### src/rtl/lcsdr_tune_pkg.sv
// Shared constants for the encoder tuning controller: step table and FSM encoding.
package lcsdr_tune_pkg;

    // Number of selectable tuning steps
    localparam int NSTEP = 6;

    // FSM state encoding (exported on state_dbg)
    localparam logic [1:0] ST_PUSH_INIT = 2'd0;
    localparam logic [1:0] ST_IDLE      = 2'd1;
    localparam logic [1:0] ST_CALC      = 2'd2;
    localparam logic [1:0] ST_PUSH      = 2'd3;

    // Step size in frequency-word units for a given step index
    function automatic logic [31:0] step_val(input logic [2:0] idx);
        logic [31:0] v;
        case (idx)
            3'd0:    v = 32'd1;
            3'd1:    v = 32'd10;
            3'd2:    v = 32'd100;
            3'd3:    v = 32'd1000;
            3'd4:    v = 32'd10000;
            3'd5:    v = 32'd100000;
            default: v = 32'd1;
        endcase
        return v;
    endfunction

endpackage

### src/rtl/tune_accel_win.sv
// Detent-speed detector: a detent arriving within ACC_WIN cycles of the
// previous one is flagged as accelerated. The counter resets to ACC_WIN so
// the very first detent after reset is never accelerated.
module tune_accel_win #(
    parameter int ACC_WIN = 500000
) (
    input  logic clk,
    input  logic rst_n,
    input  logic enc_cnt,
    output logic accel
);

    localparam int CW = $clog2(ACC_WIN + 1);
    localparam logic [CW-1:0] WIN_MAX = CW'(ACC_WIN);

    logic [CW-1:0] win_cnt;

    // Cycles since the last detent, saturating; accel latched on each detent
    always_ff @(posedge clk or negedge rst_n) begin
        if (!rst_n) begin
            win_cnt <= WIN_MAX;
            accel   <= 1'b0;
        end else if (enc_cnt) begin
            win_cnt <= '0;
            accel   <= (win_cnt < WIN_MAX);
        end else if (win_cnt != WIN_MAX) begin
            win_cnt <= win_cnt + 1'b1;
        end
    end

endmodule

### src/rtl/enc_tune_ctrl.sv
// Encoder tuning controller: detents accumulate in a signed pending counter,
// CALC applies them one per cycle to a saturating working word, and each
// changed word is offered to the NCO.
//
// Handshake: upd_valid rises with a new freq_word; freq_word is held stable
// while upd_valid=1; the transfer happens on a rising clk edge where
// upd_valid & upd_ready are both 1, after which upd_valid drops.
module enc_tune_ctrl
    import lcsdr_tune_pkg::*;
#(
    parameter int              FW      = 32,
    parameter logic [FW-1:0]   F_MIN   = '0,
    parameter logic [FW-1:0]   F_MAX   = '1,
    parameter logic [FW-1:0]   F_INIT  = '0,
    parameter int              ACC_WIN = 500000,
    parameter int              ACC_SH  = 2,
    parameter int              PEND_W  = 6
) (
    input  logic          clk,
    input  logic          rst_n,
    input  logic          enc_cnt,
    input  logic          enc_dir,
    input  logic          enc_sw,
    output logic [FW-1:0] freq_word,
    output logic [2:0]    step_idx,
    output logic          accel,
    output logic          upd_valid,
    input  logic          upd_ready,
    output logic [1:0]    state_dbg
);

    localparam int PW = PEND_W + 2;
    localparam logic signed [PW-1:0] P_ONE    = PW'(1);
    localparam logic signed [PW-1:0] M_ONE    = PW'(-1);
    localparam logic signed [PW-1:0] PEND_LIM = PW'((1 << (PEND_W - 1)) - 1);
    localparam logic signed [PW-1:0] PEND_NEG = PW'(1 - (1 << (PEND_W - 1)));
    localparam logic [2:0] STEP_LAST = 3'(NSTEP - 1);

    logic [1:0]               state;
    logic [FW-1:0]            work;
    logic signed [PEND_W-1:0] pending;
    logic signed [PEND_W-1:0] pend_nxt;
    logic signed [PW-1:0]     cap_d, con_d, pend_sum;
    logic                     calc_step, step_up;
    logic [FW:0]              base, eff, sum_up, sum_dn;
    logic [FW-1:0]            work_step, work_nxt;

    assign state_dbg = state;
    assign calc_step = (state == ST_CALC) && (pending != '0);
    assign step_up   = !pending[PEND_W-1];

    tune_accel_win #(
        .ACC_WIN (ACC_WIN)
    ) u_accel (
        .clk     (clk),
        .rst_n   (rst_n),
        .enc_cnt (enc_cnt),
        .accel   (accel)
    );

    // Pending counter: capture and CALC consumption net together, then saturate
    always_comb begin
        cap_d = '0;
        if (enc_cnt) cap_d = enc_dir ? P_ONE : M_ONE;
        con_d = '0;
        if (calc_step) con_d = step_up ? M_ONE : P_ONE;
        pend_sum = $signed({{2{pending[PEND_W-1]}}, pending}) + cap_d + con_d;
        pend_nxt = pend_sum[PEND_W-1:0];
        if (pend_sum > PEND_LIM) pend_nxt = PEND_LIM[PEND_W-1:0];
        else if (pend_sum < PEND_NEG) pend_nxt = PEND_NEG[PEND_W-1:0];
    end

    // One-detent step of the working word, clamped to [F_MIN, F_MAX]
    always_comb begin
        base   = (FW+1)'(step_val(step_idx));
        eff    = accel ? (base << ACC_SH) : base;
        sum_up = {1'b0, work} + eff;
        sum_dn = {1'b0, work} - eff;
        if (step_up) begin
            work_step = (sum_up > {1'b0, F_MAX}) ? F_MAX : sum_up[FW-1:0];
        end else begin
            work_step = (sum_dn[FW] || (sum_dn[FW-1:0] < F_MIN)) ? F_MIN : sum_dn[FW-1:0];
        end
        work_nxt = calc_step ? work_step : work;
    end

    // Control FSM, step selection and output registers
    always_ff @(posedge clk or negedge rst_n) begin
        if (!rst_n) begin
            state     <= ST_PUSH_INIT;
            freq_word <= F_INIT;
            work      <= F_INIT;
            step_idx  <= '0;
            upd_valid <= 1'b0;
            pending   <= '0;
        end else begin
            pending <= pend_nxt;
            work    <= work_nxt;
            if (enc_sw) step_idx <= (step_idx == STEP_LAST) ? 3'd0 : step_idx + 3'd1;
            case (state)
                ST_PUSH_INIT: begin
                    upd_valid <= 1'b1;
                    state     <= ST_PUSH;
                end
                ST_IDLE: begin
                    if (pending != '0) state <= ST_CALC;
                end
                ST_CALC: begin
                    if (pend_nxt == '0) begin
                        if (work_nxt != freq_word) begin
                            freq_word <= work_nxt;
                            upd_valid <= 1'b1;
                            state     <= ST_PUSH;
                        end else begin
                            state <= ST_IDLE;
                        end
                    end
                end
                ST_PUSH: begin
                    if (upd_ready) begin
                        upd_valid <= 1'b0;
                        state     <= (pending != '0) ? ST_CALC : ST_IDLE;
                    end
                end
                default: state <= ST_IDLE;
            endcase
        end
    end

endmodule
### config.mk
export PLATFORM = asap7
export DESIGN_NAME = enc_tune_ctrl
export DESIGN_NICKNAME = d
export VERILOG_FILES = /design/src/rtl/lcsdr_tune_pkg.sv /design/src/rtl/tune_accel_win.sv /design/src/rtl/enc_tune_ctrl.sv
export SDC_FILE = /design/constraint.sdc
export NUM_CORES = 1
export LEC_CHECK = 0
export ABC_CLOCK_PERIOD_IN_PS = 550
export BUFFER_PORTS_ARGS = -buffer_cell BUFx2_ASAP7_75t_R
export CORE_MARGIN = 1
export CORE_UTILIZATION = 45
export CORNER = BC
export DETAILED_ROUTE_END_ITERATION = 7
export GPL_TIMING_DRIVEN = 0
export MAX_ROUTING_LAYER = M5
export PLACE_DENSITY_LB_ADDON = 0.08
export REMOVE_ABC_BUFFERS = 1
export SYNTH_ARGS = -nofsm -noshare
export SYNTH_HDL_FRONTEND = slang
export SYNTH_SLANG_ARGS = --single-unit
### constraint.sdc
# times in ps, capacitances in fF
create_clock -name clk -period 550 [get_ports clk]
set_clock_uncertainty 10 [all_clocks]
set_input_delay 27.5 -clock clk [delete_from_list [all_inputs] [get_ports clk]]
set_output_delay 27.5 -clock clk [all_outputs]
set_load 2 [all_outputs]
### asap7_excerpts/config.mk
# Excerpt of asap7/config.mk
# The design's config.mk overrides what is set with ?=.
export DONT_USE_CELLS          = *x1p*_ASAP7* *xp*_ASAP7*
export DONT_USE_CELLS          += SDF* ICG*
export MIN_ROUTING_LAYER       ?= M2
export MIN_CLK_ROUTING_LAYER   ?= M4
export MAX_ROUTING_LAYER       ?= M7
### asap7_excerpts/tech.lef
# Excerpt of asap7/lef/asap7_tech_1x_201209.lef
LAYER M1
  TYPE ROUTING ;
  DIRECTION VERTICAL ;
  PITCH 0.036 ;
  WIDTH 0.018 ;
END M1
LAYER M2
  TYPE ROUTING ;
  DIRECTION HORIZONTAL ;
  WIDTH 0.018 ;
  PITCH 0.045 0.036 ;
END M2
LAYER M3
  TYPE ROUTING ;
  DIRECTION VERTICAL ;
  PITCH 0.036 ;
  WIDTH 0.018 ;
END M3
LAYER M4
  TYPE ROUTING ;
  DIRECTION HORIZONTAL ;
  PITCH 0.048 ;
  WIDTH 0.024 ;
END M4
LAYER M5
  TYPE ROUTING ;
  DIRECTION VERTICAL ;
  PITCH 0.048 ;
  WIDTH 0.024 ;
END M5
LAYER M6
  TYPE ROUTING ;
  DIRECTION HORIZONTAL ;
  PITCH 0.064 ;
  WIDTH 0.032 ;
END M6
LAYER M7
  TYPE ROUTING ;
  DIRECTION VERTICAL ;
  PITCH 0.064 ;
  WIDTH 0.032 ;
  TYPE ROUTING ;
  DIRECTION VERTICAL ;
END M7
# Excerpt of asap7/lef/asap7sc7p5t_28_R_1x_220121a.lef
SITE asap7sc7p5t
  CLASS CORE ;
  SIZE 0.054 BY 0.270 ;
END asap7sc7p5t
### asap7_excerpts/setRC.tcl
# Excerpt of asap7/setRC.tcl
# Resistance in kohm and capacitance in fF, per um of wire. Final timing uses extracted values instead.
set_layer_rc -layer M2 -resistance 4.62311E-02 -capacitance 1.84542E-01
set_layer_rc -layer M3 -resistance 3.63251E-02 -capacitance 1.53955E-01
set_layer_rc -layer M4 -resistance 2.03083E-02 -capacitance 1.89434E-01
set_layer_rc -layer M5 -resistance 1.93005E-02 -capacitance 1.71593E-01
set_layer_rc -layer M6 -resistance 1.18619E-02 -capacitance 1.76146E-01
set_layer_rc -layer M7 -resistance 1.25311E-02 -capacitance 1.47030E-01
set_wire_rc -signal -resistance 3.23151E-02 -capacitance 1.73323E-01
set_wire_rc -clock -resistance 5.13971E-02 -capacitance 1.44549E-01
### asap7_excerpts/cells.lib
/* Parts of the Liberty data used for synthesis and timing (excerpt, values as in the source). It
   holds, for a selection of cell families, the type with the most total area after synthesis of run
   1. Some cells of the worst setup path after synthesis of run 1 are included. Delay tables are
   given for some arcs of that path. All files have the units and conditions of the first.
   Everything else is left out. */
/* asap7/lib/NLDM/asap7sc7p5t_AO_RVT_FF_nldm_211120.lib.gz */
library (asap7sc7p5t_AO_RVT_FF_nldm_211120) {
  delay_model : table_lookup;
  capacitive_load_unit (1,ff);
  leakage_power_unit : "1pW";
  time_unit : "1ps";
  voltage_unit : "1V";
  input_threshold_pct_fall : 50;
  input_threshold_pct_rise : 50;
  nom_temperature : 0;
  nom_voltage : 0.77;
  output_threshold_pct_fall : 50;
  output_threshold_pct_rise : 50;
  slew_lower_threshold_pct_fall : 10;
  slew_lower_threshold_pct_rise : 10;
  slew_upper_threshold_pct_fall : 90;
  slew_upper_threshold_pct_rise : 90;
  operating_conditions (PVT_0P77V_0C) {
    process : 1;
    temperature : 0;
    voltage : 0.77;
  }
  lu_table_template (delay_template_7x7_x1) {
    variable_1 : input_net_transition;
    variable_2 : total_output_net_capacitance;
  }
  cell (AO21x1_ASAP7_75t_R) {
    area : 0.08748;
    leakage_power () {
      value : 82.0151;
    }
    pin (Y) {
      direction : output;
      function : "(A1 * A2) + (B)";
      max_capacitance : 46.08;
    }
    pin (A1) {
      direction : input;
      capacitance : 0.620008;
      rise_capacitance : 0.620008;
      fall_capacitance : 0.611597;
    }
    pin (A2) {
      direction : input;
      capacitance : 0.634173;
      rise_capacitance : 0.634173;
      fall_capacitance : 0.634001;
    }
    pin (B) {
      direction : input;
      capacitance : 0.634463;
      rise_capacitance : 0.626818;
      fall_capacitance : 0.634463;
    }
  }
  cell (AOI211x1_ASAP7_75t_R) {
    area : 0.17496;
    pin (Y) {
      direction : output;
      function : "(!A1 * !B * !C) + (!A2 * !B * !C)";
      max_capacitance : 46.08;
      timing () {
        related_pin : "A1";
        timing_sense : negative_unate;
        timing_type : combinational;
        cell_fall (delay_template_7x7_x1) {
          index_1 ("5, 10, 20, 40, 80, 160, 320");
          index_2 ("0.72, 1.44, 2.88, 5.76, 11.52, 23.04, 46.08");
          values ( \
            "11.1803, 14.1946, 20.0739, 31.6969, 54.7263, 100.663, 192.489", \
            "12.0943, 15.143, 21.05, 32.618, 55.6875, 101.597, 193.419", \
            "13.9119, 17.0942, 22.98, 34.6337, 57.7447, 103.589, 195.404", \
            "16.8629, 20.3469, 26.8467, 38.7082, 61.7836, 107.546, 199.293", \
            "21.2204, 25.4828, 32.6533, 46.1589, 69.9087, 115.82, 207.501", \
            "27.6055, 32.8625, 41.8516, 57.3693, 84.3531, 131.966, 223.835", \
            "36.5639, 43.307, 54.657, 74.0676, 106.169, 160.604, 256.284" \
          );
        }
      }
    }
    pin (A1) {
      direction : input;
      capacitance : 0.91577;
      rise_capacitance : 0.9071;
      fall_capacitance : 0.91577;
    }
    pin (A2) {
      direction : input;
      capacitance : 0.997;
      rise_capacitance : 0.981187;
      fall_capacitance : 0.997;
    }
    pin (B) {
      direction : input;
      capacitance : 0.975073;
      rise_capacitance : 0.958762;
      fall_capacitance : 0.975073;
    }
    pin (C) {
      direction : input;
      capacitance : 1.05968;
      rise_capacitance : 1.05968;
      fall_capacitance : 1.05803;
    }
  }
}
/* asap7/lib/NLDM/asap7sc7p5t_SIMPLE_RVT_FF_nldm_211120.lib.gz */
library (asap7sc7p5t_SIMPLE_RVT_FF_nldm_250407) {
  lu_table_template (delay_template_7x7) {
    variable_1 : input_net_transition;
    variable_2 : total_output_net_capacitance;
  }
  cell (OR4x1_ASAP7_75t_R) {
    area : 0.10206;
    pin (Y) {
      direction : output;
      function : "(A) + (B) + (C) + (D)";
      max_capacitance : 46.08;
      timing () {
        related_pin : "D";
        timing_sense : positive_unate;
        timing_type : combinational;
        cell_fall (delay_template_7x7) {
          index_1 ("5, 10, 20, 40, 80, 160, 320");
          index_2 ("0.72, 1.44, 2.88, 5.76, 11.52, 23.04, 46.08");
          values ( \
            "25.4774, 28.3551, 33.0621, 40.9857, 55.1036, 82.0395, 135.341", \
            "26.2724, 29.148, 33.85, 41.7729, 55.8902, 82.8226, 136.125", \
            "27.7786, 30.6621, 35.3639, 43.2724, 57.4055, 84.3501, 137.654", \
            "30.1552, 33.0999, 37.8695, 45.8455, 59.9948, 86.9274, 140.229", \
            "33.5614, 36.5843, 41.473, 49.6212, 63.9987, 91.0379, 144.367", \
            "39.403, 42.5948, 47.7187, 56.1561, 70.6351, 97.8213, 151.307", \
            "50.4451, 53.9127, 59.4377, 68.282, 83.3181, 110.779, 164.325" \
          );
        }
      }
    }
    pin (A) {
      direction : input;
      capacitance : 0.65693;
      rise_capacitance : 0.65693;
      fall_capacitance : 0.65538;
    }
    pin (B) {
      direction : input;
      capacitance : 0.613645;
      rise_capacitance : 0.602144;
      fall_capacitance : 0.613645;
    }
    pin (C) {
      direction : input;
      capacitance : 0.612334;
      rise_capacitance : 0.599666;
      fall_capacitance : 0.612334;
    }
    pin (D) {
      direction : input;
      capacitance : 0.630443;
      rise_capacitance : 0.61667;
      fall_capacitance : 0.630443;
    }
  }
  cell (XNOR2x2_ASAP7_75t_R) {
    area : 0.16038;
    cell_leakage_power : 154.365;
    leakage_power () {
      value : 154.365;
    }
    pin (Y) {
      direction : output;
      function : "(A * B) + (!A * !B)";
      max_capacitance : 92.16;
    }
    pin (A) {
      direction : input;
      capacitance : 1.08224;
      rise_capacitance : 1.07583;
      fall_capacitance : 1.08224;
    }
    pin (B) {
      direction : input;
      capacitance : 1.01434;
      rise_capacitance : 1.01434;
      fall_capacitance : 0.918217;
    }
  }
}
/* asap7/lib/NLDM/asap7sc7p5t_SEQ_RVT_FF_nldm_220123.lib */
library (asap7sc7p5t_SEQ_RVT_FF_nldm_220123) {
  cell (DFFASRHQNx1_ASAP7_75t_R) {
    area : 0.37908;
    leakage_power () {
      value : 190.671;
    }
    pin (QN) {
      direction : output;
      function : "IQN";
      max_capacitance : 46.08;
    }
    pin (CLK) {
      direction : input;
      capacitance : 0.503152;
      rise_capacitance : 0.503152;
      fall_capacitance : 0.502958;
    }
    pin (D) {
      direction : input;
      capacitance : 0.623429;
      rise_capacitance : 0.623429;
      fall_capacitance : 0.620511;
    }
    pin (RESETN) {
      direction : input;
      capacitance : 0.802909;
      rise_capacitance : 0.802909;
      fall_capacitance : 0.800303;
    }
    pin (SETN) {
      direction : input;
      capacitance : 1.16446;
      rise_capacitance : 1.16211;
      fall_capacitance : 1.16446;
    }
    ff (IQN,IQNN) {
      clear : "!SETN";
      clocked_on : "CLK";
      next_state : "!D";
      preset : "!RESETN";
    }
  }
}
# After elaboration in Yosys (flattened, before gate mapping)
# Index checks and enable logic that the tools add are counted.
dict set report op_classes {
  n_addsub 6
  n_mul 0
  div_mod_pow 0
  n_lt_le_gt_ge 4
  eq_ne 14
  shift 0
  n_mux 25
  bitwise_logic 0
  n_reduce_logical 9
}
# cell n
set ops {}
lappend ops {{32-bit two-way mux} 4}
lappend ops {{17-bit case mux with 5 select lines} 1}
lappend ops {{19-bit two-way mux} 2}
lappend ops {{32-bit by 33-bit adder with 33-bit output} 1}
lappend ops {{33-bit by 32-bit > comparator with 1-bit output, second input constant} 1}
lappend ops {{33-bit two-way mux} 1}
lappend ops {{32-bit by 33-bit subtractor with 33-bit output} 1}
lappend ops {{8-bit two-way mux} 4}
lappend ops {{32-bit != test} 1}
lappend ops {{19-bit by 1-bit adder with 19-bit output, second input constant} 1}
lappend ops {{19-bit < comparator, second input constant} 1}
lappend ops {{19-bit != test, second input constant} 1}
lappend ops {{6-bit two-way mux} 2}
lappend ops {{2-bit two-way mux} 5}
lappend ops {{6-bit by 8-bit adder with 8-bit output} 1}
lappend ops {{8-bit adder} 1}
lappend ops {{8-bit by 6-bit > comparator with 1-bit output, second input constant} 1}
lappend ops {{8-bit by 6-bit < comparator with 1-bit output, second input constant} 1}
lappend ops {{2-bit case mux with 4 select lines} 1}
lappend ops {{3-bit by 2-bit == test with 1-bit output, second input constant} 2}
lappend ops {{3-bit == test, second input constant} 2}
lappend ops {{6-bit logical NOT} 1}
lappend ops {{3-bit AND reduction} 2}
lappend ops {{6-bit nonzero test} 1}
lappend ops {{other kinds (14)} 19}
dict set report word_totals {
  register_bits 96
  latchBits 0
  mem_bits_rw 0
  mem_bits_ro 0
  in_bits 6
  out_inout_bits 39
  word_cells 66
  n_memories 0
}

# Depth between registers and ports, before layout
# Gate-level depths: netlist of run 1.
dict set report logic_depth {
  word_depth 12
  depth_mapped 25
  mapped_depth_nobuf 20
}

# Cells and area by module
# From an unflattened synthesis of run 1, not the netlist that was laid out.
dict set report hier_totals {
  cells_unflattened 1379
  hier_area_um2 172.044
}
# module instances cells_per_inst area_per_inst_um2 seq_area_each_um2
set modules_own_cells {}
lappend modules_own_cells {enc_tune_ctrl 1 1281 156.370 28.810}
lappend modules_own_cells {tune_accel_win 1 98 15.674 7.582}

# Worst setup path after synthesis of run 1
# Ideal clock, no wire load.
dict set report synth_timing {
  kind {reg2reg}
  startpoint {reg u_accel.accel}
  endpoint {reg freq_word[27]}
  setup_time_ps 14.6
  arrival_ps 533.5
  required_time_ps 525.4
  path_slack_ps -8.2
  path_stages_with_launch 23
  n_path_buf 6
  period_less_slack_ps 558.2
  cell_sequence {DFFASRHQNx1 > BUFx6f > BUFx6f > BUFx2 > BUFx2 > AND3x1 > FAx1 > INVx1 > AOI221x1 > AOI211x1 > AO211x2 > AOI211x1 > OR3x1 > AO32x1 > AO221x1 > OR5x1 > OR4x1 > OR5x1 > OR3x1 > BUFx6f > NAND2x2 > BUFx12f > OA21x2}
}
dict set report synth_between {
  elab_chain_len 8
  word_cells_on_any_way 10
  cone_classes {2 x add/sub; 1 x order compare; 1 x eq/ne; 5 x mux; 1 x reduce/logical}
}
# item line_no
set synth_rtl {}
lappend synth_rtl {{start, declared} tune_accel_win.sv:10} ;# output logic accel
lappend synth_rtl {{start signal, assigned} tune_accel_win.sv:25} ;# accel <= (win_cnt < WIN_MAX);
lappend synth_rtl {{33-bit two-way mux (*)} enc_tune_ctrl.sv:76} ;# eff = accel ? (base << ACC_SH) : base;
lappend synth_rtl {{32-bit by 33-bit adder with 33-bit output} enc_tune_ctrl.sv:77} ;# sum_up = {1'b0, work} + eff;
lappend synth_rtl {{33-bit by 32-bit > comparator with 1-bit output} enc_tune_ctrl.sv:80} ;# work_step = (sum_up > {1'b0, F_MAX}) ? F_MAX : sum_up[FW-1:0];
lappend synth_rtl {{32-bit two-way mux} enc_tune_ctrl.sv:80}
lappend synth_rtl {{32-bit two-way mux (*)} enc_tune_ctrl.sv:79} ;# if (step_up) begin
lappend synth_rtl {{32-bit two-way mux (*)} enc_tune_ctrl.sv:84} ;# work_nxt = calc_step ? work_step : work;
lappend synth_rtl {{32-bit != test} enc_tune_ctrl.sv:110} ;# if (work_nxt != freq_word) begin
lappend synth_rtl {{3-bit AND reduction (no line)} --}
lappend synth_rtl {{end signal, assigned} enc_tune_ctrl.sv:111} ;# freq_word <= work_nxt;
lappend synth_rtl {{end, declared} enc_tune_ctrl.sv:24} ;# output logic [FW-1:0] freq_word,
# Every way passes the cells marked *; elsewhere a longest branch is shown, timed or not.
# A chain may end at the register's enable or synchronous reset.

# Worst setup path in the final report of run 1
dict set report layout_timing {
  startpoint {reg u_accel.accel}
  endpoint {reg freq_word[12]}
}
# Same word-level chain as after synthesis.

# Use of the excerpt's cells after synthesis of run 1
# cell_type n total_area_um2
set synth_cell_usage {}
lappend synth_cell_usage {DFFASRHQNx1 96 36.392}
lappend synth_cell_usage {XNOR2x2 69 11.066}
lappend synth_cell_usage {AO21x1 122 10.673}
lappend synth_cell_usage {OR4x1 40 4.082}
lappend synth_cell_usage {AOI211x1 18 3.149}
lappend synth_cell_usage {{types not in the excerpt (45)} 1050 104.961}
lappend synth_cell_usage {{all cells} 1395 170.324}

# Worst setup path after synthesis of run 1, arc by arc
# Ideal clock, no wire load.
dict set report synth_launch {
  kind {reg2reg}
  launch_clk_at_ps 0.0
}
# cell_type pins edges input_slew_ps output_load_fF cell_delay_ps
set synth_arcs {}
lappend synth_arcs {DFFASRHQNx1 {CLK to QN} {rise to rise} 0.0 2.97 45.1}
lappend synth_arcs {BUFx6f {A to Y} {rise to rise} 28.0 8.14 19.6}
lappend synth_arcs {BUFx6f {A to Y} {rise to rise} 12.1 8.11 16.2}
lappend synth_arcs {BUFx2 {A to Y} {rise to rise} 11.5 7.39 23.4}
lappend synth_arcs {BUFx2 {A to Y} {rise to rise} 24.8 5.81 24.5}
lappend synth_arcs {AND3x1 {B to Y} {rise to rise} 20.4 1.65 22.9}
lappend synth_arcs {FAx1 {CI to CON} {rise to fall} 14.9 1.77 18.3}
lappend synth_arcs {INVx1 {A to Y} {fall to rise} 32.0 0.95 11.5}
lappend synth_arcs {AOI221x1 {C to Y} {rise to fall} 13.8 1.00 11.3}
lappend synth_arcs {AOI211x1 {A2 to Y} {fall to rise} 21.7 3.63 23.7}
lappend synth_arcs {AO211x2 {A2 to Y} {rise to rise} 39.3 2.54 28.4}
lappend synth_arcs {AOI211x1 {A1 to Y} {rise to fall} 13.1 4.87 29.7}
lappend synth_arcs {OR3x1 {C to Y} {fall to fall} 53.3 1.65 29.5}
lappend synth_arcs {AO32x1 {A2 to Y} {fall to fall} 13.9 2.98 29.1}
lappend synth_arcs {AO221x1 {A2 to Y} {fall to fall} 19.2 0.56 23.2}
lappend synth_arcs {OR5x1 {E to Y} {fall to fall} 8.1 0.63 31.6}
lappend synth_arcs {OR4x1 {D to Y} {fall to fall} 10.8 0.56 25.8}
lappend synth_arcs {OR5x1 {E to Y} {fall to fall} 9.1 0.61 31.7}
lappend synth_arcs {OR3x1 {B to Y} {fall to fall} 10.7 1.33 22.6}
lappend synth_arcs {BUFx6f {A to Y} {fall to fall} 11.6 6.53 15.8}
lappend synth_arcs {NAND2x2 {A to Y} {fall to rise} 9.0 6.10 15.5}
lappend synth_arcs {BUFx12f {A to Y} {rise to rise} 23.5 12.66 18.6}
lappend synth_arcs {OA21x2 {A2 to Y} {rise to rise} 11.5 0.62 15.5}
dict set report synth_path_end {
  arrival_ps 533.5
  required_time_ps 525.4
  path_slack_ps -8.2
}

==> results of run 1 <==
tightest hold or removal path, cell delays in order:
cell	delay (ps)
BUFx2	10
BUFx2	14
NOR2x1	7
OA33x2	23
through the flow:
step / TNS [ps] / hold slack (ps) / power (µW) / setup slack (ps) / utilization
after floorplan: -8762 / -8.29 / 2850 / -279 / -
after global placement: -18931 / 28.1 / 3270 / -468 / 0.465
after detailed placement: -14282 / 28.4 / 3280 / -401 / 0.472
after CTS: -540 / 0.0153 / 3570 / -19.2 / 0.497
after global routing: -1055 / 2.30 / 3730 / -33.8 / 0.501
final: -902 / 5.62 / 3630 / -30.2 / 0.501
sequential cells by signal, indices dropped and copies added, names as in the netlist:
| register | flops |
|---|---|
| u_accel.accel | 1 |
| upd_valid | 1 |
| state_dbg | 2 |
| freq_word | 32 |
| u_accel.win_cnt | 19 |
| step_idx | 3 |
| work | 32 |
| pending | 6 |
per-layer routing:
| metal | routed length [µm] | vias to the layer above | share of wire |
|---|---|---|---|
| M7 | 0 | - | 0 |
| M6 | 0 | 0 | 0 |
| M5 | 72 | 0 | 0.014 |
| M4 | 446 | 81 | 0.086 |
| M3 | 2680 | 964 | 0.52 |
| M2 | 1990 | 8458 | 0.38 |
| M1 | - | 5208 | - |
cells by family (layout without fill, tap and decap cells):
logic type	after synthesis	in the layout	synth area share
XOR/XNOR	80	80	0.0754
adder cells (fa/ha/maj)	12	12	0.0122
AND/OR/NAND/NOR	523	525	0.287
AO/OA/AOI/OAI	453	453	0.328
flip-flops	96	96	0.214
other	1	96	0.000257
buffers and inverters	230	271	0.0836
power by group:
part / switching, µW / leakage [µW] / total [µW] / internal (µW)
combinational: 1520 / 0.104 / 2950 / 1430
clock: 105 / 0.00112 / 154 / 49.3
sequential: 161 / 0.0109 / 524 / 362
Yosys cell counts, types with 5 or more instances:
library cell  number
BUFx2             82
FAx1               7
NAND2x1           79
BUFx6f             6
AO32x1            20
AOI221x1           9
AND4x1            25
AO21x1           122
OR4x1             40
MAJx2              5
OR2x2             41
AO22x1            11
OA21x2            73
DFFASRHQNx1       96
NAND3x1           11
XOR2x2            10
OAI21x1           40
AND2x2            84
BUFx3             16
AND5x1             9
INVx1            120
AOI211x1          18
AND3x1            89
OR3x1             86
OA31x2             7
AOI22x1           17
AO31x2            13
NOR2x1            36
AO221x1           23
OA22x2             6
OR5x1             14
NOR3x1             7
AOI21x1           36
XNOR2x2           69
OA211x2           34
AO211x2           15
area by class of cell:
cell class              count  area share
multi-input cells        1070       0.649
tie cells                  96      0.0225
repair buffers            134      0.0715
inverters                 122      0.0301
flip-flops and latches     96       0.195
clock buffers              10     0.00532
well taps                 142      0.0222
clock inverters             5     0.00383
timing repair:
item                       in CTS  in global routing
pin swaps                      35                 19
hold endpoints to repair       38                  1
hold buffers                   13                  1
setup buffers                  51                 14
setup endpoints to repair      69                 34
resized for setup              49                  7
cloned                          4                  0
worst max-delay path by stage:
stage / start / to / slack, ps / cells past startpoint
detailed placement: step_idx[1] / freq_word[10] / -401 / 18
CTS: step_idx[1] / freq_word[26] / -19 / 24
floorplan: u_accel.accel / freq_word[10] / -279 / 15
finish: u_accel.accel / freq_word[12] / -30 / 18
global placement: u_accel.accel / freq_word[10] / -468 / 15
global route: step_idx[1] / freq_word[20] / -34 / 25
==> summary.md, run 1 <==
| Metric | Value |
|---|---|
| CTS root buffer | `BUFx4` |
| Die Y-Extent | `21.5 µm` |
| VDD IR max | `4060 µV` |
| Area delta synth->final | `9.38%` |
| Number of distinct library cells after synthesis | `50` |
| Startpoint type of the worst setup path | `register` |
| Fmax | `1720 MHz` |
| Period utilisation layout | `1.05` |
| CTS H-tree lvls | `3` |
| Slew of the pin with the lowest slew margin | `110 ps` |
| Minimum clock period after layout | `580 ps` |
| Required @ worst endpoint | `579 ps` |
| Vias per cell | `8.78` |
| Grt M3 use | `0.283` |
| Register bit total from synthesis | `96` |
| Failing checks | `setup timing` |
| Routability cong. | `0.717` |
| Die area | `460 µm²` |
| Setup Crit Path Kind | `register to register` |
| R2R Path End | `freq_word[12]` |
| Number of max-cap violations | `0` |
| Count of port buffers added during placement | `44` |
| Area leader, netlist | `DFFASRHQNx1` |
| Layout fillers | `2074` |
| Cells after Synth | `1395` |
| RSZ-0062 raised after global routing | `yes` |
| DP Area | `175 µm²` |
| # DRC | `0` |
| Core area | `372 µm²` |
| Clk buf depth | `2` |
| Fin nets | `1542` |
| Detail Route Antenna Nets | `0` |
| M4 Use GR | `0.0183` |
| Critical path endpoint category | `register` |
| Reg-to-Reg Start | `u_accel.accel` |
| Register area share after synthesis | `0.214` |
| Top Ports | `45` |
| Hold Crit Depth | `4` |
| DR iter-0 viols | `392` |
| Yosys top cell area share | `0.214` |
| Worst-path clk slew | `24 ps` |
| Share of cells above drive strength 1 | `0.355` |
| CP Cell Sequence | `BUFx3 > BUFx12f > NAND2x2 > AND4x2 > OA21x2 > AO211x2 > AND3x1 > AND2x2 > AND4x1 > OA211x2 > XNOR2x2 > OR5x1 > OR4x1 > OR5x1 > OR3x4 > NAND2x2 > BUFx6f > OA21x2` |
| Synth top area cells | `DFFASRHQNx1, XNOR2x2, AO21x1` |
| Register area | `36.4 µm²` |
| Fin worst setup slack | `-30.2 ps` |
| CP max FO | `22` |
| HPWL Detailed | `3640 µm` |
| Multi-input logic area | `121 µm²` |
| Vias | `14711` |
| Asr flop ratio synth | `1.00` |
| CP delay by family, top | `simple AND/OR/NAND/NOR gates` |
| YS warnings | `1` |
| Vias in the first global route | `12276` |
| Drt total wl | `5180 µm` |
| Largest net degree at the start of global routing | `47` |
| Drt wl/cell | `3.09 µm` |
| Status | `finished with violations` |
| Fin. Hold Viols | `0` |
| Worst path bufs/invs | `3` |
| M2 usage | `0.320` |
| Inst Count DP | `1577` |
| Slew headroom | `0.657` |
| Reg2reg path depth | `18` |
| Slowest cell on crit path | `DFFASRHQNx1` |
| Commonest non-fill, non-tap cell in the layout | `AO21x1` |
| Initial Util | `0.458` |
| # setup viols final | `34` |
| Hold Crit Start | `upd_ready` |
| Non-filler cells, final | `1675` |
| Leak Pwr | `0.116 µW` |
| CP arrival | `610 ps` |
| GRT Max-Usage Layer | `M2` |
| Post-route cell area | `186 µm²` |
| R2r setup slk | `-30 ps` |
| Gr ovfl total | `0` |
| # rows | `71` |
| PwrDens | `19500 mW/mm²` |
| Clock sinks | `96` |
| First-pass GRT wire length | `7460 µm` |
| Hold EP | `state_dbg[1]` |
| # diodes | `0` |
| First drt pass iteration count | `4` |
| GRT Util Overall | `0.172` |
| Tightest Hold Check Type | `primary input to register` |
| Top_reg_cell synth | `DFFASRHQNx1` |
| Worst-Skew Late Latency | `53 ps` |
| CTS tree | `done` |
| Cts bufs inserted | `9` |
| Critical Path Max Stage Delay | `49 ps` |
| Max-slew violations | `0` |
| Mean Syn Cell Area | `0.122 µm²` |
| Most frequent cells in the layout | `AO21x1, INVx1, DFFASRHQNx1, TIEHIx1, AND3x1` |
| Synth Cell Area | `170 µm²` |
| DIE WIDTH | `21.5 µm` |
Power figures use the tool's default switching activity.
==> run 2, diff against run 1 <==
--- a/config.mk
+++ b/config.mk
@@ -5,7 +5,7 @@
 export SDC_FILE = /design/constraint.sdc
 export NUM_CORES = 1
 export LEC_CHECK = 0
-export ABC_CLOCK_PERIOD_IN_PS = 550
+export ABC_CLOCK_PERIOD_IN_PS = 720
 export BUFFER_PORTS_ARGS = -buffer_cell BUFx2_ASAP7_75t_R
 export CORE_MARGIN = 1
 export CORE_UTILIZATION = 45
==> constraint.sdc (replaced) <==
# times in ps, capacitances in fF
create_clock -name clk -period 720 [get_ports clk]
set_clock_uncertainty 10 [all_clocks]
set_input_delay 36 -clock clk [delete_from_list [all_inputs] [get_ports clk]]
set_output_delay 36 -clock clk [all_outputs]
set_load 2 [all_outputs]
==> summary.md, run 2 (synthesized netlist as in run 1, its figures left out) <==
| Metric | Value |
|---|---|
| Fin nets | `1483` |
| Most common cell type on the critical path | `AOI211x1` |
| CTS H-tree lvls | `3` |
| Max-slew violations | `0` |
| CP max FO | `36` |
| Clock sinks | `96` |
| Detail Route Antenna Nets | `0` |
| Setup crit start | `step_idx[0]` |
| Clk buf depth | `2` |
| CP arrival | `720 ps` |
| Levels on crit path | `21` |
| Hold Worst Slack | `8.50 ps` |
| DIE WIDTH | `21.5 µm` |
| Setup Crit Path Kind | `register to register` |
| Fmax | `1450 MHz` |
| Cts bufs inserted | `9` |
| Period utilisation layout | `0.958` |
| Core area | `372 µm²` |
| CTS root buffer | `BUFx4` |
| Gr ovfl total | `0` |
| R2r setup slk | `30 ps` |
| Die Y-Extent | `21.5 µm` |
| Minimum clock period after layout | `690 ps` |
| CP Capture Point | `freq_word[10]` |
| Top Ports | `45` |
| # setup viols final | `0` |
| Top flop regs | `freq_word (32), work (32), u_accel.win_cnt (19)` |
| GRT Util Overall | `0.167` |
| DR iter-0 viols | `430` |
| Slew headroom | `0.453` |
| Status | `finished clean` |
| RSZ-0062 raised after global routing | `no` |
| Die area | `460 µm²` |
| # diodes | `0` |
| R2R Path End | `freq_word[10]` |
| Number of max-cap violations | `0` |
| Drt total wl | `4990 µm` |
| CTS tree | `done` |
| CP delay by family, top | `simple AND/OR/NAND/NOR gates` |
| Most frequent cells in the layout | `AO21x1, INVx1, DFFASRHQNx1, TIEHIx1, AND3x1` |
| First-pass GRT wire length | `7250 µm` |
| Pre-CTS WS | `-231 ps` |
| Tot Pwr | `2650 µW` |
| Routability cong. | `0.717` |
| Reg2reg path depth | `21` |
| Reg-to-Reg Start | `step_idx[0]` |
| HPWL Detailed | `3640 µm` |
| Required @ worst endpoint | `750 ps` |
| Fin worst setup slack | `30.3 ps` |
| # DRC | `0` |
| Commonest non-fill, non-tap cell in the layout | `AO21x1` |
| Critical Path Max Stage Delay | `58 ps` |
| PwrDens | `14800 mW/mm²` |
| DP Area | `175 µm²` |
| Fin. Hold Viols | `0` |
| Critical path endpoint category | `register` |
| Vias | `14212` |
| Largest net degree at the start of global routing | `47` |
| Post-route cell area | `180 µm²` |
| Layout fillers | `2066` |
| Slew of the pin with the lowest slew margin | `175 ps` |
| First drt pass iteration count | `4` |
| Vias in the first global route | `12037` |
| Worst-Skew Late Latency | `53 ps` |
| Initial Util | `0.458` |
| CP Cell Sequence | `BUFx10 > INVx2 > AND2x2 > NAND2x1 > INVx1 > FAx1 > INVx1 > AOI221x1 > AOI211x1 > AOI211x1 > AOI211x1 > XNOR2x1 > AO32x1 > AO221x1 > OR5x1 > OR4x1 > OR5x1 > OR3x4 > NAND2x2 > BUFx6f > AO22x1` |
| Share of cells above drive strength 1 | `0.316` |
| Tightest Hold Check Type | `primary input to register` |
| Drt wl/cell | `3.09 µm` |
| # rows | `71` |
| Startpoint type of the worst setup path | `register` |
| VDD IR max | `2980 µV` |
| Area delta synth->final | `5.49%` |
| Vias per cell | `8.79` |
| Worst-path clk slew | `24 ps` |
| Leak Pwr | `0.108 µW` |
| Count of port buffers added during placement | `44` |
| Slowest cell on crit path | `OR3x4` |
| Worst path bufs/invs | `5` |
## run 2: changes by cell type in the layout (fill, tap and decap cells not counted), moves of 3 or more
cell     delta
BUFx3      -43
AO21x1      +4
INVx2       +4
AND2x2      +6
BUFx6f      -6
AO21x2      -4
AND3x2      -3
AND2x4      -6
NAND2x1     +3
NAND2x2     -3
BUFx2       -6
AND3x1      +4
## run 2: worst min path at each step
| stage | startpoint | endpoint | slack [ps] | cells past startpoint |
|---|---|---|---|---|
| 2_1_floorplan | rst_n | u_accel.win_cnt[13] | 0.2 | 0 |
| 3_3_place_gp | freq_word[13] | freq_word[13] | 28 | 1 |
| 3_5_place_dp | freq_word[22] | freq_word[22] | 28 | 1 |
| 4_1_cts | enc_cnt | u_accel.accel | 0.9 | 3 |
| 5_1_grt | enc_sw | step_idx[0] | 7 | 4 |
| 6_report | upd_ready | state_dbg[0] | 8 | 4 |
## run 2: repair_timing
item | 4_1_cts | 5_1_grt
setup buffers | 9 | 6
endpoints found under the hold margin | 29 | 1
cloned | 1 | 0
gates resized for setup | 6 | 2
hold buffers | 7 | 1
pin swaps | 1 | 2
setup endpoints to repair | 34 | 32
## run 2: worst register-to-register path: stages, from the launching register on
cell and delay, ps:
DFFASRHQNx1 49, BUFx10 23, INVx2 33, AND2x2 42, NAND2x1 20, INVx1 17, FAx1 28, INVx1 13
AOI221x1 13, AOI211x1 33, AOI211x1 33, AOI211x1 47, XNOR2x1 32, AO32x1 33, AO221x1 25, OR5x1 33
OR4x1 31, OR5x1 33, OR3x4 58, NAND2x2 24, BUFx6f 19, AO22x1 29
## run 2: report_power, final
part / switching [µW] / total (µW) / internal [µW]
Combinational: 1100 / 2110 / 1020
Clock: 79.8 / 118 / 37.7
Sequential: 147 / 423 / 277
## run 2: cell type report
| type | instances | area (µm²) | share of cell area |
|---|---|---|---|
| timing repair buffer | 76 | 7.90 | 0.0440 |
| multi-input combinational | 1069 | 120 | 0.667 |
| sequential | 96 | 36.4 | 0.203 |
| tap | 142 | 4.14 | 0.0230 |
| inverter | 122 | 5.44 | 0.0303 |
| tie | 96 | 4.20 | 0.0234 |
| clock inverter | 5 | 0.714 | 0.00398 |
| clock buffer | 10 | 0.991 | 0.00552 |
## run 2: per-layer routing
layer / wire length [µm] / part of all wire / global-route usage / vias up
M3: 2560 / 0.51 / 0.272 / 854
M2: 1940 / 0.39 / 0.308 / 8186
M4: 406 / 0.081 / 0.0208 / 85
M7: 0 / 0 / - / -
M1: - / - / - / 5087
M6: 0 / 0 / - / 0
M5: 83 / 0.017 / 0.0166 / 0
## run 2: metrics by stage
stage | utilization | instances | setup TNS (ps)
floorplan | - | 1382 | -2979
global placement | 0.465 | 1568 | -9267
detailed placement | 0.472 | 1577 | -6961
CTS | 0.481 | 1609 | 0
global route | 0.483 | 1616 | 0
finish | 0.483 | 1616 | 0
==> run 3, diff against run 2 <==
--- a/config.mk
+++ b/config.mk
@@ -5,6 +5,7 @@
 export SDC_FILE = /design/constraint.sdc
 export NUM_CORES = 1
 export LEC_CHECK = 0
+export ABC_AREA = 1
 export ABC_CLOCK_PERIOD_IN_PS = 720
 export BUFFER_PORTS_ARGS = -buffer_cell BUFx2_ASAP7_75t_R
 export CORE_MARGIN = 1
==> summary.md, run 3 <==
| Metric | Value |
|---|---|
| Top flop regs | `freq_word (32), work (32), u_accel.win_cnt (19)` |
| CTS tree | `done` |
| Max-slew violations | `0` |
| Share of cells above drive strength 1 | `0.194` |
| Slew headroom | `0.602` |
| Internal Pwr Total | `1240 µW` |
| GRT Util Overall | `0.147` |
| Number of max-cap violations | `0` |
| Clk buf depth | `2` |
| DIE WIDTH | `21.6 µm` |
| Drt wl/cell | `2.40 µm` |
| Non-filler cells, final | `1774` |
| Die area | `468 µm²` |
| Commonest non-fill, non-tap cell in the layout | `INVx1` |
| Initial Util | `0.455` |
| Hold Worst Slack | `11.2 ps` |
| First-pass GRT wire length | `6400 µm` |
| Worst-Skew Late Latency | `57 ps` |
| Minimum clock period after layout | `665 ps` |
| Detail Route Antenna Nets | `0` |
| Yosys top cell area share | `0.210` |
| Fmax | `1500 MHz` |
| Clock sinks | `96` |
| # rows | `72` |
| First drt pass iteration count | `4` |
| Clock power share | `0.043` |
| Synth top area cells | `DFFASRHQNx1, OAI21x1, NAND2x1` |
| Drt total wl | `4260 µm` |
| Inst Count DP | `1727` |
| # DRC | `0` |
| Worst-path clk slew | `24 ps` |
| Startpoint type of the worst setup path | `register` |
| Register bit total from synthesis | `96` |
| Routability cong. | `0.709` |
| Count leader, synth | `INVx1` |
| Cts bufs inserted | `9` |
| Leak Pwr | `0.111 µW` |
| Sw Ratio | `0.574` |
| Comb power frac | `0.819` |
| Area delta synth->final | `8.25%` |
| M2 usage | `0.286` |
| Register area share after synthesis | `0.210` |
| Setup Crit Path Kind | `register to register` |
| YS warnings | `1` |
| DP Area | `183 µm²` |
| Layout fillers | `2205` |
| RSZ-0062 raised after global routing | `no` |
| # setup viols final | `0` |
| Commonest cells post-synth | `INVx1, NAND2x1, OAI21x1` |
| Post-route cell area | `188 µm²` |
| CTS root buffer | `BUFx4` |
| Vias | `12651` |
| Fin. Hold Viols | `0` |
| Area leader, netlist | `DFFASRHQNx1` |
| Die Y-Extent | `21.6 µm` |
| Cells after Synth | `1475` |
| Count of port buffers added during placement | `44` |
| Reg2reg path depth | `23` |
| Status | `finished clean` |
| Critical path endpoint category | `register` |
| CP arrival | `696 ps` |
| Grt M3 use | `0.221` |
| M4 Use GR | `0.0232` |
| Synth Cell Area | `173 µm²` |
| GRT Max-Usage Layer | `M2` |
| Asr flop ratio synth | `1.00` |
| Tightest Hold Check Type | `primary input to async pin` |
| # diodes | `0` |
| Top_reg_cell synth | `DFFASRHQNx1` |
| Required @ worst endpoint | `751 ps` |
| VDD IR max | `3700 µV` |
| R2R Path End | `freq_word[17]` |
| Most frequent cells in the layout | `INVx1, NAND2x1, OAI21x1` |
| CP max FO | `14` |
| Largest net degree at the start of global routing | `36` |
| Sequential Power Share | `0.138` |
| HPWL Detailed | `3460 µm` |
| Top Ports | `45` |
| R2r setup slk | `55 ps` |
| Mean Syn Cell Area | `0.118 µm²` |
| Fin worst setup slack | `55.5 ps` |
| Reg-to-Reg Start | `pending[5]` |
| Pre-CTS WS | `-50.0 ps` |
| PwrDens | `15500 mW/mm²` |
| Core area | `381 µm²` |
| Fin nets | `1638` |
| Slew of the pin with the lowest slew margin | `127 ps` |
| Number of distinct library cells after synthesis | `40` |
| Period utilisation layout | `0.923` |
| Vias in the first global route | `11321` |
| Vias per cell | `7.13` |
| Layout Utilization | `0.493` |
| CTS H-tree lvls | `3` |
| DR iter-0 viols | `281` |
| Gr ovfl total | `0` |
| NetSw | `1670 µW` |
## run 3: cell types whose count changed after synthesis, sizes merged, moves of 64 or more
cell and delta:
NAND2 +163, OAI21 +143, INV +134, NOR2 +132, AOI21 +104, AO21 -95
OR3 -84, XOR2 +71, BUF -67, XNOR2 -64
## run 3: final cells by class
type                            count  area, µm²  area share
Timing Repair Buffer               85       8.56      0.0456
Clock buffer                       10       1.09     0.00583
Multi-Input combinational cell   1081        121       0.643
Inverter                          256       11.5      0.0611
Clock inverter                      6       1.02     0.00544
Sequential cell                    96       36.4       0.194
Tap cell                          144       4.20      0.0224
Tie cell                           96       4.20      0.0224
## run 3: cell families (layout without fill, tap and decap cells)
group	Yosys count	in the layout	synth area share
simple gates	586	586	0.342
compound gates	396	396	0.262
buf+inv	297	357	0.0941
flops	96	96	0.210
xor+xnor	87	87	0.0806
fa+ha+maj	12	12	0.0120
other cells	1	96	0.000252
## run 3: routing by layer
layer  share of wire  wire length, µm
M2              0.43             1830
M3              0.48             2050
M4             0.074              316
M5             0.012               53
M6                 0                0
M7                 0                0
## run 3: worst max-delay path, stage by stage, from the launching register on
cell and delay (ps):
DFFASRHQNx1 75, INVx1 51, OR5x1 50, NAND2x2 37, NOR2x2 35, BUFx10 31, XOR2x2 28, NOR2x1 10
FAx1 24, FAx1 25, FAx1 35, INVx1 14, OR5x1 36, AOI21x1 12, INVx1 14, AOI21x1 14
INVx1 10, OR4x1 28, AOI21x1 12, BUFx6f 18, BUFx12f 18, BUFx12f 19, NAND2x1 11, OAI21x1 7
## run 3: through the flow
step                total power [µW]  TNS [ps]
CTS                             2900         0
detailed placement              2760      -941
global route                    3020         0
global placement                2770    -16239
floorplan                       2470     -7586
finish                          2910         0
## run 3: worst max-delay path by stage
stage / startpoint / endpoint / slack, ps
final: pending[5] / freq_word[17] / 55
after global placement: pending[5] / freq_word[16] / -481
after floorplan: pending[5] / freq_word[0] / -240
after detailed placement: pending[5] / freq_word[17] / -50
after CTS: step_idx[2] / freq_word[17] / 13
after global routing: pending[5] / freq_word[17] / 32
## run 3: what timing repair did
item / CTS / global route
pin swaps: 0 / 0
setup endpoints to repair: 30 / 15
setup buffers: 7 / 13
endpoints found under the hold margin: 33 / 0
hold buffers: 11 / 0
resized for setup: 3 / 0
## run 3: power groups by stage
stage / clock network [µW] / logic [µW] / registers [µW]
after floorplan: 0 / 2060 / 410
after global placement: 0 / 2340 / 429
after detailed placement: 0 / 2330 / 429
after CTS: 130 / 2370 / 406
after global routing: 135 / 2480 / 407
final: 126 / 2380 / 401
